<file path="config.mk">
export PLATFORM = ihp-sg13g2
export DESIGN_NAME = pcie_tx_arbiter
export DESIGN_NICKNAME = d
export VERILOG_FILES = /design/src/rtl/pcie_tx_arbiter.sv
export SDC_FILE = /design/constraint.sdc
export NUM_CORES = 1
export LEC_CHECK = 0
export BUFFER_PORTS_ARGS = -buffer_cell sg13g2_buf_4
export CORE_MARGIN = 24
export CORE_UTILIZATION = 25
export CTS_CLUSTER_SIZE = 5
export DETAILED_ROUTE_END_ITERATION = 16
export PLACE_DENSITY_LB_ADDON = 0.25
export SLEW_MARGIN = 25
export SYNTH_ARGS = -nofsm -noshare
export SYNTH_HDL_FRONTEND = slang
export SYNTH_SLANG_ARGS = --single-unit
export TNS_END_PERCENT = 5
</file>
<file path="constraint.sdc">
create_clock -name user_clk -period 2.4 [get_ports user_clk]
set_clock_uncertainty 0.2 [all_clocks]
set_input_delay 0 -clock user_clk [delete_from_list [all_inputs] [get_ports user_clk]]
set_output_delay 0 -clock user_clk [all_outputs]
set_load 0.02 [all_outputs]
</file>
<file path="src/rtl/pcie_tx_arbiter.sv">
// Packet-granular round-robin arbiter sharing the PCIe core's AXI4-Stream TX port.
// Optional macro PCIE_TX_ARB_CFG_PRIORITY_EN: registered config-TLP grant that pre-empts new user grants.
module pcie_tx_arbiter #(
    parameter int C_DATA_WIDTH = 64,
    parameter int KEEP_WIDTH   = C_DATA_WIDTH/8,
    parameter int NUM_REQ      = 4,
    parameter int MIN_BUF_AV   = 2
) (
    input  logic                            user_clk,
    input  logic                            user_reset_n,
    input  logic                            user_lnk_up,
    input  logic [5:0]                      tx_buf_av,
    input  logic                            tx_cfg_req,
    output logic                            tx_cfg_gnt,
    input  logic [NUM_REQ*C_DATA_WIDTH-1:0] req_tdata,
    input  logic [NUM_REQ*KEEP_WIDTH-1:0]   req_tkeep,
    input  logic [NUM_REQ*4-1:0]            req_tuser,
    input  logic [NUM_REQ-1:0]              req_tlast,
    input  logic [NUM_REQ-1:0]              req_tvalid,
    output logic [NUM_REQ-1:0]              req_tready,
    output logic [NUM_REQ-1:0]              req_gnt,
    output logic [C_DATA_WIDTH-1:0]         s_axis_tx_tdata,
    output logic [KEEP_WIDTH-1:0]           s_axis_tx_tkeep,
    output logic [3:0]                      s_axis_tx_tuser,
    output logic                            s_axis_tx_tlast,
    output logic                            s_axis_tx_tvalid,
    input  logic                            s_axis_tx_tready
);
    localparam int IDX_W = $clog2(NUM_REQ);

    typedef enum logic {IDLE, XFER} state_t;

    state_t           state;
    logic [IDX_W-1:0] gnt_idx;
    logic [IDX_W-1:0] last_idx;
    logic [IDX_W-1:0] sel_idx;
    logic [IDX_W-1:0] cand_idx;
    logic             sel_vld;
    logic             cfg_hold;
    logic             eligible;
    logic             pkt_end;
    int               cand;

    logic [C_DATA_WIDTH-1:0] lane_data [NUM_REQ];
    logic [KEEP_WIDTH-1:0]   lane_keep [NUM_REQ];
    logic [3:0]              lane_user [NUM_REQ];

    genvar g;
    generate
        for (g = 0; g < NUM_REQ; g++) begin : g_lane
            assign lane_data[g]  = req_tdata[g*C_DATA_WIDTH +: C_DATA_WIDTH];
            assign lane_keep[g]  = req_tkeep[g*KEEP_WIDTH +: KEEP_WIDTH];
            assign lane_user[g]  = req_tuser[g*4 +: 4];
            assign req_tready[g] = (state == XFER) && (gnt_idx == IDX_W'(g)) && s_axis_tx_tready;
        end
    endgenerate

    // No buffering: the granted requester is wired straight through while in XFER.
    assign s_axis_tx_tdata  = lane_data[gnt_idx];
    assign s_axis_tx_tkeep  = lane_keep[gnt_idx];
    assign s_axis_tx_tuser  = lane_user[gnt_idx];
    assign s_axis_tx_tlast  = req_tlast[gnt_idx];
    assign s_axis_tx_tvalid = (state == XFER) && req_tvalid[gnt_idx];
    assign pkt_end          = s_axis_tx_tvalid && s_axis_tx_tready && s_axis_tx_tlast;

`ifdef PCIE_TX_ARB_CFG_PRIORITY_EN
    assign cfg_hold = tx_cfg_gnt | tx_cfg_req;
`else
    logic unused_cfg_req;
    assign unused_cfg_req = tx_cfg_req;
    assign cfg_hold       = 1'b0;
    assign tx_cfg_gnt     = 1'b1;
`endif

    assign eligible = user_lnk_up && (tx_buf_av >= 6'(MIN_BUF_AV)) && !cfg_hold;

    // Scan from farthest to nearest so the nearest valid requester after last_idx wins.
    always_comb begin
        sel_vld  = 1'b0;
        sel_idx  = '0;
        cand     = 0;
        cand_idx = '0;
        for (int k = NUM_REQ; k >= 1; k--) begin
            cand     = (int'(last_idx) + k) % NUM_REQ;
            cand_idx = cand[IDX_W-1:0];
            if (req_tvalid[cand_idx]) begin
                sel_vld = 1'b1;
                sel_idx = cand_idx;
            end
        end
    end

    always_ff @(posedge user_clk or negedge user_reset_n) begin
        if (!user_reset_n) begin
            state    <= IDLE;
            gnt_idx  <= '0;
            last_idx <= IDX_W'(NUM_REQ-1);
            req_gnt  <= '0;
`ifdef PCIE_TX_ARB_CFG_PRIORITY_EN
            tx_cfg_gnt <= 1'b0;
`endif
        end else if (state == IDLE) begin
`ifdef PCIE_TX_ARB_CFG_PRIORITY_EN
            tx_cfg_gnt <= tx_cfg_req;
`endif
            if (eligible && sel_vld) begin
                gnt_idx <= sel_idx;
                req_gnt <= NUM_REQ'(1) << sel_idx;
                state   <= XFER;
            end
        end else if (pkt_end) begin
            last_idx <= gnt_idx;
            req_gnt  <= '0;
            state    <= IDLE;
        end
    end

endmodule

</file>
<file path="ihp-sg13g2_excerpts/config.mk">
# From ihp-sg13g2/config.mk (excerpt)
# The design's config.mk overrides what is set with ?=.
export DONT_USE_CELLS += \
sg13g2_lgcp_1 \
sg13g2_sighold \
sg13g2_slgcp_1 \
sg13g2_dfrbp_2
export CORE_MARGIN ?= 17.5
export PLACE_DENSITY ?= 0.65
export MIN_ROUTING_LAYER    ?= Metal2
export MAX_ROUTING_LAYER    ?= Metal5
</file>
<file path="ihp-sg13g2_excerpts/tech.lef">
# From ihp-sg13g2/lef/sg13g2_tech.lef (excerpt)
LAYER Metal1
  TYPE ROUTING ;
  DIRECTION HORIZONTAL ;
  PITCH 0.42 ;
  WIDTH 0.16 ;
END Metal1
LAYER Metal2
  TYPE ROUTING ;
  DIRECTION VERTICAL ;
  PITCH 0.48 ;
  WIDTH 0.20 ;
END Metal2
LAYER Metal3
  TYPE ROUTING ;
  DIRECTION HORIZONTAL ;
  PITCH 0.42 ;
  WIDTH 0.20 ;
END Metal3
LAYER Metal4
  TYPE ROUTING ;
  DIRECTION VERTICAL ;
  PITCH 0.48 ;
  WIDTH 0.20 ;
END Metal4
LAYER Metal5
  TYPE ROUTING ;
  DIRECTION HORIZONTAL ;
  PITCH 0.42 ;
  WIDTH 0.20 ;
END Metal5
# From ihp-sg13g2/lef/sg13g2_stdcell.lef (excerpt)
SITE CoreSite
  CLASS CORE ;
  SIZE 0.48 BY 3.78 ;
END CoreSite
</file>
<file path="ihp-sg13g2_excerpts/setRC.tcl">
# From ihp-sg13g2/setRC.tcl (excerpt)
# kohm/um and pF/um, for estimates until the routed wires are extracted.
set_layer_rc -layer Metal2 -resistance 2.53519E-03 -capacitance 1.69121E-04
set_layer_rc -layer Metal3 -resistance 1.54329E-03 -capacitance 1.82832E-04
set_layer_rc -layer Metal4 -resistance 6.31424E-04 -capacitance 1.66454E-04
set_layer_rc -layer Metal5 -resistance 6.84051E-04 -capacitance 8.57431E-05
set_wire_rc -signal -resistance 2.07259E-03 -capacitance 1.73072E-04
set_wire_rc -clock -resistance 2.48603E-03 -capacitance 1.44812E-04
</file>
<file path="ihp-sg13g2_excerpts/cells.lib">
/* Parts of the Liberty data used for synthesis and timing (excerpt, values as in the source). It
   holds, for a selection of cell families, the type with the most instances after synthesis of run
   1. Some cells of the worst setup path after layout of run 1 are included. Some of that path's
   arcs have their delay table, with only the index points near the path's slews and loads. Where
   several tables fit an arc's edges, the slowest sets its delay; tables that set no delay on this
   path are left out. Other cells, attributes and tables are omitted. */
/* ihp-sg13g2/lib/sg13g2_stdcell_typ_1p20V_25C.lib */
library (sg13g2_stdcell_typ_1p20V_25C) {
  delay_model : table_lookup;
  capacitive_load_unit (1,pf);
  leakage_power_unit : "1pW";
  time_unit : "1ns";
  voltage_unit : "1V";
  nom_temperature : 25;
  nom_voltage : 1.2;
  operating_conditions (sg13g2_stdcell_typ_1p20V_25C) {
    process : 1;
    temperature : 25;
    voltage : 1.2;
  }
  lu_table_template (TIMING_DELAY_7x7ds1) {
    variable_1 : input_net_transition;
    variable_2 : total_output_net_capacitance;
  }
  cell (sg13g2_buf_1) {
    area : 7.2576;
    pin (X) {
      direction : "output";
      function : "A";
      max_capacitance : 0.3;
      timing () {
        related_pin : "A";
        timing_sense : positive_unate;
        timing_type : combinational;
        cell_rise (TIMING_DELAY_7x7ds1) {
          index_1 ("0.0966, 0.174, 0.3294, 0.6408");
          index_2 ("0.039, 0.0648, 0.108");
          values ( \
            "0.192875, 0.26469, 0.385024", \
            "0.214343, 0.286279, 0.406452", \
            "0.246186, 0.317797, 0.437829", \
            "0.292117, 0.363637, 0.483223" \
          );
        }
      }
    }
    pin (A) {
      direction : "input";
      capacitance : 0.00226339;
    }
  }
  cell (sg13g2_buf_2) {
    area : 9.072;
    cell_leakage_power : 181.545;
    pin (X) {
      direction : "output";
      function : "A";
      max_capacitance : 0.6;
    }
    pin (A) {
      direction : "input";
      capacitance : 0.00261926;
    }
  }
  cell (sg13g2_buf_4) {
    area : 14.5152;
    pin (X) {
      direction : "output";
      function : "A";
      max_capacitance : 1.2;
      timing () {
        related_pin : "A";
        timing_sense : positive_unate;
        timing_type : combinational;
        cell_fall (TIMING_DELAY_7x7ds1) {
          index_1 ("0.0186, 0.0966, 0.174");
          index_2 ("0.001, 0.0936");
          values ( \
            "0.0624446, 0.126646", \
            "0.0998451, 0.165055", \
            "0.124525, 0.191821" \
          );
        }
      }
    }
    pin (A) {
      direction : "input";
      capacitance : 0.00370215;
    }
  }
  cell (sg13g2_dfrbpq_1) {
    area : 48.9888;
    cell_leakage_power : 510.516;
    pin (Q) {
      direction : "output";
      function : "IQ";
      max_capacitance : 0.3;
      timing () {
        related_pin : "CLK";
        timing_sense : non_unate;
        timing_type : rising_edge;
        cell_rise (TIMING_DELAY_7x7ds1) {
          index_1 ("0.0186, 0.0966");
          index_2 ("0.039, 0.0648, 0.108");
          values ( \
            "0.264872, 0.336742, 0.456284", \
            "0.303134, 0.374646, 0.494267" \
          );
        }
      }
    }
    pin (CLK) {
      direction : "input";
      capacitance : 0.00276968;
    }
    pin (D) {
      direction : "input";
      capacitance : 0.00141962;
    }
    pin (RESET_B) {
      direction : "input";
      capacitance : 0.00508666;
    }
    ff (IQ,IQN) {
      clear : "RESET_B'";
      clocked_on : "CLK";
      next_state : "D";
    }
  }
  cell (sg13g2_mux4_1) {
    area : 38.1024;
    cell_leakage_power : 464.975;
    pin (X) {
      direction : "output";
      function : "(A0*(!S0*!S1))+(A1*(S0*!S1))+(A2*(!S0*S1))+(A3*(S0*S1))";
      max_capacitance : 0.3;
      timing () {
        related_pin : "S0";
        timing_sense : negative_unate;
        timing_type : combinational;
        when : "(A2 * !A3 * S1)";
        cell_fall (TIMING_DELAY_7x7ds1) {
          index_1 ("0.3294, 0.6408");
          index_2 ("0.001, 0.0234, 0.039");
          values ( \
            "0.296848, 0.377372, 0.417106", \
            "0.352369, 0.433161, 0.472763" \
          );
        }
      }
    }
    pin (A0) {
      direction : "input";
      capacitance : 0.0027824;
    }
    pin (A1) {
      direction : "input";
      capacitance : 0.00275974;
    }
    pin (A2) {
      direction : "input";
      capacitance : 0.00278105;
    }
    pin (A3) {
      direction : "input";
      capacitance : 0.00284281;
    }
    pin (S0) {
      direction : "input";
      capacitance : 0.00824878;
    }
    pin (S1) {
      direction : "input";
      capacitance : 0.00501805;
    }
  }
  cell (sg13g2_nor2b_1) {
    area : 9.072;
    cell_leakage_power : 130.258;
    pin (Y) {
      direction : "output";
      function : "!(A+!B_N)";
      max_capacitance : 0.3;
    }
    pin (A) {
      direction : "input";
      capacitance : 0.00292348;
    }
    pin (B_N) {
      direction : "input";
      capacitance : 0.00226593;
    }
  }
  cell (sg13g2_o21ai_1) {
    area : 9.072;
    cell_leakage_power : 126.64;
    pin (Y) {
      direction : "output";
      function : "!((A1+A2)*B1)";
      max_capacitance : 0.3;
    }
    pin (A1) {
      direction : "input";
      capacitance : 0.00337155;
    }
    pin (A2) {
      direction : "input";
      capacitance : 0.0033406;
    }
    pin (B1) {
      direction : "input";
      capacitance : 0.00320963;
    }
  }
}
</file>
# Cells and area after synthesis of run 1, for the excerpt's cell types
# synth_cells_by_type
lib_cell	count	total_area_um2
mux4_1	77	2933.9
buf_2	14	127.0
dfrbpq_1	9	440.9
buf_1	8	58.1
nor2b_1	5	45.4
o21ai_1	5	45.4
other types (18)	49	538.8
total	167	4189.4

# Worst setup path after layout of run 1, arc by arc
# Extracted parasitics: loads include the wires, and delays are computed at the effective capacitance, not at the whole load.
# layout_path_start
kind	flip-flop to output port
launch_clock_arrival_ns	0.1622
# layout_path_arcs
lib_cell	arc	edges	wire_delay_in_ns	input_transition_ns	fanout	load_pF	arc_delay_ns
dfrbpq_1	CLK->Q	rise->rise	0.0000	0.0358	8	0.0526	0.3106
buf_1	A->X	rise->rise	0.0012	0.2173	7	0.0558	0.2693
buf_1	A->X	rise->rise	0.0010	0.2319	8	0.0941	0.3782
mux4_1	S0->X	rise->fall	0.0022	0.3854	1	0.0116	0.3448
buf_4	A->X	fall->fall	0.0002	0.0700	1	0.0291	0.1064
# layout_path_end
arrival_time_ns	1.5769
t_required_ns	2.2000
slack_ns	0.6231

==> results.tsv, run 1 <==
stage	metric	value	unit
outcome	outcome	finished clean	
synthesis	synth_cells	167	
synthesis	synth.most_common_cell	mux4_1	
timing	fin_ws	0.6231	ns
critical_path	critPathKind	register to output port	
clock_tree	cts_setup_buffers	0	
floorplanning	ios	410	
pwr	power	0.003779	W
synthesis	yosys_register_bits	9	
synthesis	synthTopCellsByCount	77 x mux4_1, 14 x buf_2, 9 x dfrbpq_1	
timing	rsz0062_at_grt	no	
route	via_per_inst	5.383	
route	drt_iter0_drc	196	
route	wl	27610	microns
floorplanning	initial_core_util	26.01	%
final_layout	layout-drive-gt1-share	70.43	%
synthesis	synth_nets	490	
floorplanning	die_y	177.5	microns
route	metal3_length	14310	microns
final_layout	fillCellCount	786	
timing	worst_slew_pin_slew	0.3990	ns
floorplanning	row_count	33	
pwr	p_leak	494.7	nW
critical_path	r2r_start	gnt_idx[0]	
timing	maxSlewHeadroom	84.09	%
timing	maxSlewViolCount	0	
route	drt_pass1_iterations	4	
critical_path	path_delay_family	buffers and inverters	
final_layout	nets	909	
clock_tree	worstSkewPairLatency	0.16	ns
synthesis	synth_area_leaders	mux4_1 70%, dfrbpq_1 11%, mux2_1 3.5%, buf_2 3.0%, buf_1 1.4%	
synthesis	postSynthAreaPerCell	25.09	sq um
route	maxUsedRoutingLayer	Metal4	
final_layout	area_delta_synth_final	143.1	%
final_layout	utilization	63.24	%
timing	timing.fmax	562.8	MHz
timing	drv_fanout	0	
critical_path	r2r_end	req_gnt[2]	
critical_path	rr_worst_depth	6	
critical_path	crit_fanout	8	
min_path	worstHoldEndpoint	gnt_idx[0]	
synthesis	ys_warn_count	1	
clock_tree	tritoncts	done	
pwr	ir_drop	0.005087	V
pwr	power_density	371.0	nW/um^2
timing	hold_slack	0.02548	ns
clock_tree	root_buffer	buf_4	
clock_tree	clkTransAtPathRegs	0.04	ns
timing	fin_crit	1.777	ns
synthesis	synth_top_area_share	70.03	%
timing	setup_tns	0	ns
floorplanning	design.core.area	16110	sq um
timing	fin_crit_sh	74.04	%
route	dr_total_vias	3149	
global_routing	grt_pass1_vias	3529	
synthesis	synth_top_area_cell	mux4_1	
route	ant_nets	0	
clock_tree	cts_buffers	3	
clock_tree	clockBufferDepth	2	
timing	setup_viol	0	
critical_path	path_buf_inv	3	
global_routing	grt_max_degree	9	
route	wl_per_cell	47.20	microns
global_routing	gr-usage-all-layers	11.25	%
run	max-cap-violations	0	
place	place_congestion	0.7061	
place	numPortBuffers	406	
min_path	worstHoldStart	req_tvalid[2]	
final_layout	diodes	0	
place	dp_worst_setup_slack	0.7772	ns
global_routing	grt_pass1_wl	36260	microns
floorplanning	die_area	31490	sq um
min_path	hold_depth	4	
clock_tree	htreeDepth	1	
critical_path	regToRegSetupSlack	0.78	ns
floorplanning	nWellTaps	0	
synthesis	ys_seq_area_share	10.52	%
floorplanning	fp.dieW	177.5	microns
synthesis	yosysUniqueCellTypes	24	
synthesis	synth-main-ff-cell	dfrbpq_1	
route	route.detailed.drc	0	
critical_path	cp-start-kind	register	
timing	hold_viol	0	
critical_path	arrival	1.58	ns
critical_path	cpMaxStageDelayCell	buf_1	
clock_tree	clkSinkCount	9	
route	wl_metal4	736	microns
min_path	worstHoldPathType	input pin to register	
place	dp_hpwl	26160	microns
route	drt-metal2-wl	12560	microns
critical_path	crit_required	2.20	ns
critical_path	slowest_delay	0.38	ns
critical_path	crit_top_cell	buf_1	
critical_path	cp-end-kind	output port	
synthesis	netlist_area	4189	sq um
global_routing	globalRouteOverflowTotal	0	
critical_path	crit_chain	buf_1, buf_1, mux4_1, buf_4	
global_routing	antenna_found_initial	0	
-- worst min-delay path, cell delays in order --
cell      delay, ns
buf_4          0.06
inv_1          0.05
a221oi_1       0.14
a21oi_1        0.08
-- repair_timing --
item	in CTS	in global routing
hold buffers	4	0
endpoints found under the setup margin	0	0
endpoints found under the hold margin	4	0
resized for setup	0	0
-- kinds of logic after synthesis --
logic type,share of synthesized area [%]
AO/OA/AOI/OAI,2.987
buffers and inverters,5.630
flip-flops,10.52
multiplexers,73.50
other,0.1732
AND/OR/NAND/NOR,7.189
-- layout make-up --
class                   instances  area, sq um  share of cell area (%)
clock buffers                   3        43.55                  0.4275
clock inverters                 1        5.443                 0.05344
inverters                       5        27.22                  0.2672
multi-input cells             129         3505                   34.41
flip-flops and latches          9        440.9                   4.328
tie cells                       1        7.258                 0.07125
repair buffers                437         6156                   60.44
-- routing by layer --
metal / global-route usage (%) / vias to the layer above
Metal2: 25.18 / 1419
Metal5: 0 / -
Metal1: - / 1667
Metal4: 0.2305 / 0
Metal3: 20.09 / 63
-- power by group --
part | internal [W] | total (W) | switching, W
logic | 0.00202 | 0.00336 | 0.00134
registers | 0.000291 | 0.000342 | 0.0000516
clock network | 0.0000470 | 0.0000799 | 0.0000326
total | 0.00236 | 0.00378 | 0.00142
-- metrics by stage --
| step | std cells | instance area [sq um] |
|---|---|---|
| 4_1_cts | 585 | 10190 |
| 6_report | 585 | 10190 |
| 3_3_place_gp | 577 | 10070 |
| 3_5_place_dp | 577 | 10070 |
| 2_1_floorplan | 167 | 4189 |
| 5_1_grt | 585 | 10190 |
-- cells in the final DEF (no fill, tap or decap), drive strengths merged --
master       count
nor2             5
nand3            2
inv              6
a221oi           1
a21oi            2
nand3b           2
buf            436
and2             3
dfrbpq           9
a22oi            2
nand2            5
mux4            77
tiehi            1
mux2             8
nor4             3
nor3             4
nor2b            5
a21o             2
dlygate4sd3      4
nand2b           3
o21ai            5
-- registers in the layout, indices dropped and copies added (netlist names) --
name / cells
last_idx: 2
state: 1
req_gnt: 4
gnt_idx: 2
-- how the worst max path moves through the flow --
stage | startpoint | to | slack (ns) | cells past startpoint
2_1_floorplan | gnt_idx[1] | req_gnt[1] | 1.17 | 7
3_3_place_gp | gnt_idx[1] | s_axis_tx_tdata[55] | 0.79 | 4
3_5_place_dp | gnt_idx[1] | s_axis_tx_tdata[49] | 0.78 | 4
4_1_cts | gnt_idx[1] | s_axis_tx_tdata[49] | 0.59 | 4
5_1_grt | gnt_idx[1] | s_axis_tx_tdata[55] | 0.51 | 4
6_report | gnt_idx[1] | s_axis_tx_tdata[55] | 0.62 | 4
Power figures use the tool's default switching activity.
==> inputs of run 2 (changes only) <==
- ABC_AREA: unset -> 1
- clock period: 2.4 -> 1.9 ns (I/O delays scaled with it)
==> run 2 against run 1 <==
  * Power rose by 27%
  * Design area down 2.3%
  * Clock power is 31% higher
  * Largest cell class unchanged
==> results.tsv, run 2 <==
stage	metric	value	unit
outcome	outcome	finished clean	
timing	setup_viol	0	
route	drt_iter0_drc	365	
synthesis	netlist_area	3915	sq um
synthesis	yosysUniqueCellTypes	26	
synthesis	ys_area	3910	sq um
global_routing	gr-usage-all-layers	13.43	%
final_layout	nets	1140	
synthesis	synth.most_common_cell	a22oi_1	
route	dr_total_vias	4809	
timing	timing.fmax	571.8	MHz
global_routing	antenna_found_initial	0	
route	wl	31890	microns
final_layout	largest_registers	req_gnt: 4 flops, gnt_idx: 2 flops, last_idx: 2 flops	
pwr	power_density	482.4	nW/um^2
synthesis	synth-main-ff-cell	dfrbpq_1	
floorplanning	fp.dieW	173.1	microns
timing	rsz0062_at_grt	no	
timing	fin_crit_sh	92.04	%
critical_path	arrival	1.55	ns
final_layout	utilization	65.91	%
critical_path	critPathKind	register to output port	
route	route.detailed.drc	0	
floorplanning	initial_core_util	25.94	%
min_path	worstHoldStart	req_tlast[2]	
synthesis	synth_nets	710	
final_layout	layout-drive-gt1-share	52.21	%
timing	maxSlewHeadroom	82.98	%
clock_tree	tritoncts	done	
final_layout	area_delta_synth_final	154.1	%
place	place_congestion	0.7495	
route	wl_per_cell	39.08	microns
pwr	p_leak	435.0	nW
synthesis	ys_warn_count	1	
place	numPortBuffers	406	
final_layout	diodes	0	
critical_path	path_delay_family	buffers and inverters	
floorplanning	ios	410	
timing	fin_crit	1.749	ns
clock_tree	worstSkewPairLatency	0.17	ns
critical_path	slowest_delay	0.22	ns
timing	drv_fanout	0	
final_layout	layout_commonest_cell	buf_4	
run	max-cap-violations	0	
timing	maxSlewViolCount	0	
critical_path	cp-startpoint	gnt_idx[0]	
synthesis	ys_seq_area_share	11.28	%
clock_tree	clockBufferDepth	2	
synthesis	yosys_register_bits	9	
clock_tree	cts_setup_buffers	0	
pwr	ir_drop	0.01696	V
critical_path	crit_fanout	8	
timing	worst_slew_pin_slew	0.4267	ns
critical_path	crit_chain	buf_1, inv_1, nor2_2, buf_1, buf_1, a22oi_1, nand2_1, buf_4	
timing	setup_tns	0	ns
route	via_per_inst	5.893	
synthesis	synth_cells	387	
floorplanning	nWellTaps	0	
critical_path	r2r_start	gnt_idx[0]	
synthesis	postSynthAreaPerCell	10.12	sq um
floorplanning	die_y	173.1	microns
global_routing	globalRouteOverflowTotal	0	
global_routing	grt_max_degree	9	
global_routing	grt_pass1_wl	43370	microns
final_layout	largest-register	req_gnt	
clock_tree	cts_buffers	3	
synthesis	synth_area_leaders	a22oi_1 42%, nand2_1 22%, dfrbpq_1 11%, buf_1 5.2%, nand3_1 2.8%	
synthesis	synth_top_area_cell	a22oi_1	
route	ant_nets	0	
critical_path	cp-start-kind	register	
floorplanning	row_count	32	
critical_path	path_buf_inv	5	
timing	hold_viol	0	
final_layout	final_cell_mix	409 x buf_4, 153 x a22oi_1, 119 x nand2_1	
floorplanning	die_area	29980	sq um
global_routing	grt_pass1_vias	4572	
critical_path	crit_required	1.70	ns
critical_path	regToRegSetupSlack	0.36	ns
critical_path	cp-end-kind	output port	
clock_tree	clkTransAtPathRegs	0.04	ns
synthesis	synthTopCellsByCount	153 x a22oi_1, 119 x nand2_1, 28 x buf_1	
synthesis	synth_top_area_share	42.45	%
critical_path	crit_top_cell	buf_1	
final_layout	largest_reg_flops	4	
critical_path	cpMaxStageDelayCell	dfrbpq_1	
clock_tree	clkSinkCount	9	
place	dp_hpwl	29710	microns
route	drt_pass1_iterations	5	
clock_tree	htreeDepth	1	
min_path	worstHoldPathType	input pin to register	
floorplanning	design.core.area	15100	sq um
clock_tree	root_buffer	buf_4	
-- run 2: cell types whose count changed after synthesis, moves of 4 or more --
cell     delta
inv_1       +5
nand3_1    +10
buf_2       -8
buf_1      +20
a22oi_1   +151
nand2_2     +4
nor2_1      +5
mux4_1     -77
nand2_1   +114
nor2_2      +5
mux2_1      -8
-- run 2: per-stage QoR --
| step | hold WS (ns) | setup WS [ns] | cell area [sq um] | power, W | std cells |
|---|---|---|---|---|---|
| after floorplan | -0.1030 | 0.6851 | 3915 | 0.002514 | 387 |
| after global placement | -0.005659 | 0.3703 | 9869 | 0.004594 | 810 |
| final | 0.03587 | 0.1513 | 9950 | 0.004800 | 816 |
| after CTS | 0.03191 | 0.1335 | 9950 | 0.004794 | 816 |
| after detailed placement | -0.003618 | 0.3471 | 9869 | 0.004674 | 810 |
| after global routing | 0.04719 | 0.02149 | 9950 | 0.005116 | 816 |
-- run 2: logic make-up (layout without fill, tap and decap cells) --
logic type             count (synthesis)  after routing  share of synthesized area (%)
AO/OA/AOI/OAI                        164            164                          45.29
XOR/XNOR                               2              2                         0.7425
buffers and inverters                 51            480                          10.81
flip-flops                             9              9                          11.28
other                                  1              1                         0.1856
AND/OR/NAND/NOR                      160            160                          31.70
-- run 2: layer usage --
layer,global-route usage (%),vias up,wire length (microns)
Metal5,0,-,30
Metal1,-,2314,-
Metal2,32.24,2295,15540
Metal4,0.1747,6,1217
Metal3,22.34,194,15100
-- run 2: power by group --
part	internal (W)	switching [W]	total [W]
Combinational	0.00190	0.00238	0.00429
Sequential	0.000370	0.0000369	0.000407
Clock	0.0000595	0.0000453	0.000105
Total	0.00233	0.00247	0.00480
-- run 2: cell type report --
type | count | area [sq um]
tie | 1 | 7.258
clock inverter | 1 | 5.443
clock buffer | 3 | 43.55
inverter | 13 | 79.83
timing repair buffer | 463 | 6329
sequential | 9 | 440.9
fill | 796 | 5146
multi-input combinational | 326 | 3045
-- run 2: final timing paths --
| path | endpoint | cells after the start |
|---|---|---|
| max reg2reg | req_gnt[3] | 9 |
| min | last_idx[1] | 5 |
| max in group asynchronous | state | 3 |
| max | s_axis_tx_tdata[42] | 8 |
| min reg2reg | req_gnt[0] | 2 |
| min in group asynchronous | req_gnt[2] | 2 |
-- run 2: what timing repair did --
action                                 4_1_cts  5_1_grt
gates resized for setup                      0        0
hold buffers                                 2        0
endpoints found under the hold margin        7        0
-- run 2: worst min-delay path: stages --
cell and delay, ns:
buf_4 0.06, a21oi_1 0.08, nand2_2 0.07, nand2_2 0.10
o21ai_1 0.06
==> inputs of run 3 (changes only) <==
- ABC_AREA: 1 -> unset
==> run 3 against run 2 <==
  * Worst setup slack better by 0.034 ns
  * Routed wire length down 14%
  * Critical path depth down 3
  * Highest routed layer is now Metal4
==> results.tsv, run 3 (same netlist as run 1, synthesis figures left out) <==
stage	metric	value	unit
outcome	outcome	finished clean	
route	drt-metal2-wl	13050	microns
clock_tree	clkTransAtPathRegs	0.04	ns
final_layout	largest_reg_flops	4	
pwr	ir_drop	0.004558	V
timing	hold_viol	0	
timing	fin_crit_sh	90.26	%
critical_path	crit_chain	buf_1, buf_1, buf_1, mux4_1, buf_4	
route	wl	27540	microns
route	metal3_length	14260	microns
route	drt_iter0_drc	136	
critical_path	crit_top_cell	buf_1	
global_routing	grt_pass1_vias	3546	
final_layout	final_cell_mix	409 x buf_4, 77 x mux4_1, 31 x buf_1	
global_routing	gr-usage-all-layers	11.28	%
min_path	worstHoldPathType	input pin to register	
final_layout	nets	912	
pwr	p_seq_share	9.0	%
clock_tree	clockBufferDepth	2	
timing	drv_fanout	0	
pwr	p_comb_share	88.8	%
route	dr_total_vias	3180	
clock_tree	htreeDepth	1	
clock_tree	root_buffer	buf_4	
route	wl_metal4	220	microns
final_layout	largest_registers	req_gnt: 4 flops, gnt_idx: 2 flops, last_idx: 2 flops	
floorplanning	die_area	31490	sq um
floorplanning	initial_core_util	26.01	%
pwr	switching_share	37.55	%
timing	setup_viol	0	
pwr	p_leak	495.4	nW
critical_path	critPathKind	register to output port	
route	via_per_inst	5.408	
final_layout	layout-drive-gt1-share	69.90	%
place	dp_hpwl	26260	microns
floorplanning	design.core.area	16110	sq um
floorplanning	nWellTaps	0	
clock_tree	cts_buffers	3	
run	max-cap-violations	0	
clock_tree	clkSinkCount	9	
timing	rsz0062_at_grt	no	
final_layout	area_delta_synth_final	143.4	%
global_routing	globalRouteOverflowTotal	0	
final_layout	diodes	0	
global_routing	antenna_found_initial	0	
timing	timing.fmax	583.1	MHz
floorplanning	fp.dieW	177.5	microns
final_layout	layout_commonest_cell	buf_4	
pwr	p_int	0.002981	W
floorplanning	ios	410	
timing	fin_crit	1.715	ns
clock_tree	worstSkewPairLatency	0.17	ns
place	place_congestion	0.6935	
timing	maxSlewHeadroom	84.14	%
floorplanning	row_count	33	
critical_path	cpMaxStageDelayCell	mux4_1	
pwr	power_density	468.2	nW/um^2
place	numPortBuffers	406	
clock_tree	cts-resized-gates	0	
pwr	pwr-share-clk	2.1	%
route	route.detailed.drc	0	
critical_path	arrival	1.52	ns
final_layout	largest-register	req_gnt	
timing	setup_tns	0	ns
route	maxUsedRoutingLayer	Metal4	
route	wl_per_cell	46.83	microns
timing	maxSlewViolCount	0	
route	drt_pass1_iterations	4	
critical_path	regToRegSetupSlack	0.41	ns
final_layout	fin_area	10200	sq um
final_layout	fillCellCount	783	
timing	worst_slew_pin_slew	0.3978	ns
global_routing	grt_max_degree	9	
route	ant_nets	0	
critical_path	crit_fanout	8	
critical_path	cp-end-kind	output port	
global_routing	grt_pass1_wl	36380	microns
critical_path	cp-start-kind	register	
critical_path	crit_required	1.70	ns
floorplanning	die_y	177.5	microns
critical_path	slowest_delay	0.30	ns
clock_tree	tritoncts	done	
pwr	p_sw	0.001792	W
place	dpl_cell_area	10100	sq um
## run 3: cell types whose count changed in the layout (fill, tap and decap cells not counted), sizes merged, moves of 3 or more
cell   change
mux4      +77
nand2    -118
a21oi      -4
inv        -8
a22oi    -151
nor2      -10
buf       -24
nand3     -10
mux2       +8
nor4       +3
## run 3: final cells by class
cell class	count	area [sq um]	share of cell area, %
timing repair buffer	440	6167	60.48
sequential	9	440.9	4.324
inverter	5	27.22	0.2669
clock buffer	3	43.55	0.4270
multi-input combinational	129	3505	34.38
clock inverter	1	5.443	0.05338
tie	1	7.258	0.07117
## run 3: final timing paths
| check | from | endpoint | cells after the start |
|---|---|---|---|
| worst max-delay path | gnt_idx[1] | s_axis_tx_tkeep[2] | 5 |
| worst min-delay path | req_tvalid[2] | gnt_idx[0] | 4 |
| max in group asynchronous | user_reset_n | req_gnt[0] | 3 |
| worst min register to register | req_gnt[1] | req_gnt[1] | 1 |
| worst max register to register | gnt_idx[1] | req_gnt[3] | 5 |
| min in group asynchronous | user_reset_n | gnt_idx[1] | 2 |
## run 3: routing by layer
metal   vias to the layer above  global-route usage, %
Metal5                        -                      0
Metal1                     1672                      -
Metal2                     1463                  25.48
Metal4                        0                 0.1296
Metal3                       45                  20.03
## run 3: timing repair
action / CTS / global route
endpoints found under the hold margin: 4 / 0
setup buffers: 0 / 0
hold buffers: 3 / 0
setup endpoints to repair: 0 / 0
## run 3: critical path, delay by kind of cell (launching register included)
kind,cells,cell delay [ns]
buf+inv,4,0.80
mux,1,0.30
flops,1,0.25
## run 3: power groups by stage
stage	Clock (W)	Sequential [W]	Combinational, W
2_1_floorplan	0	0.000408	0.00254
3_3_place_gp	0	0.000436	0.00420
3_5_place_dp	0	0.000438	0.00424
4_1_cts	0.000102	0.000436	0.00426
5_1_grt	0.000111	0.000446	0.00443
6_report	0.000102	0.000432	0.00424
## run 3: per-stage QoR
step / setup WS, ns / instances / utilization, % / hold WS [ns] / power [W]
after floorplan: 0.6680 / 167 / - / -0.1030 / 0.002948
after global placement: 0.3359 / 581 / 62.70 / -0.02652 / 0.004640
after detailed placement: 0.3207 / 581 / 62.70 / -0.02615 / 0.004675
after CTS: 0.1397 / 588 / 63.31 / 0.01390 / 0.004794
after global routing: 0.02657 / 588 / 63.31 / 0.03944 / 0.004988
final: 0.1850 / 588 / 63.31 / 0.01380 / 0.004774
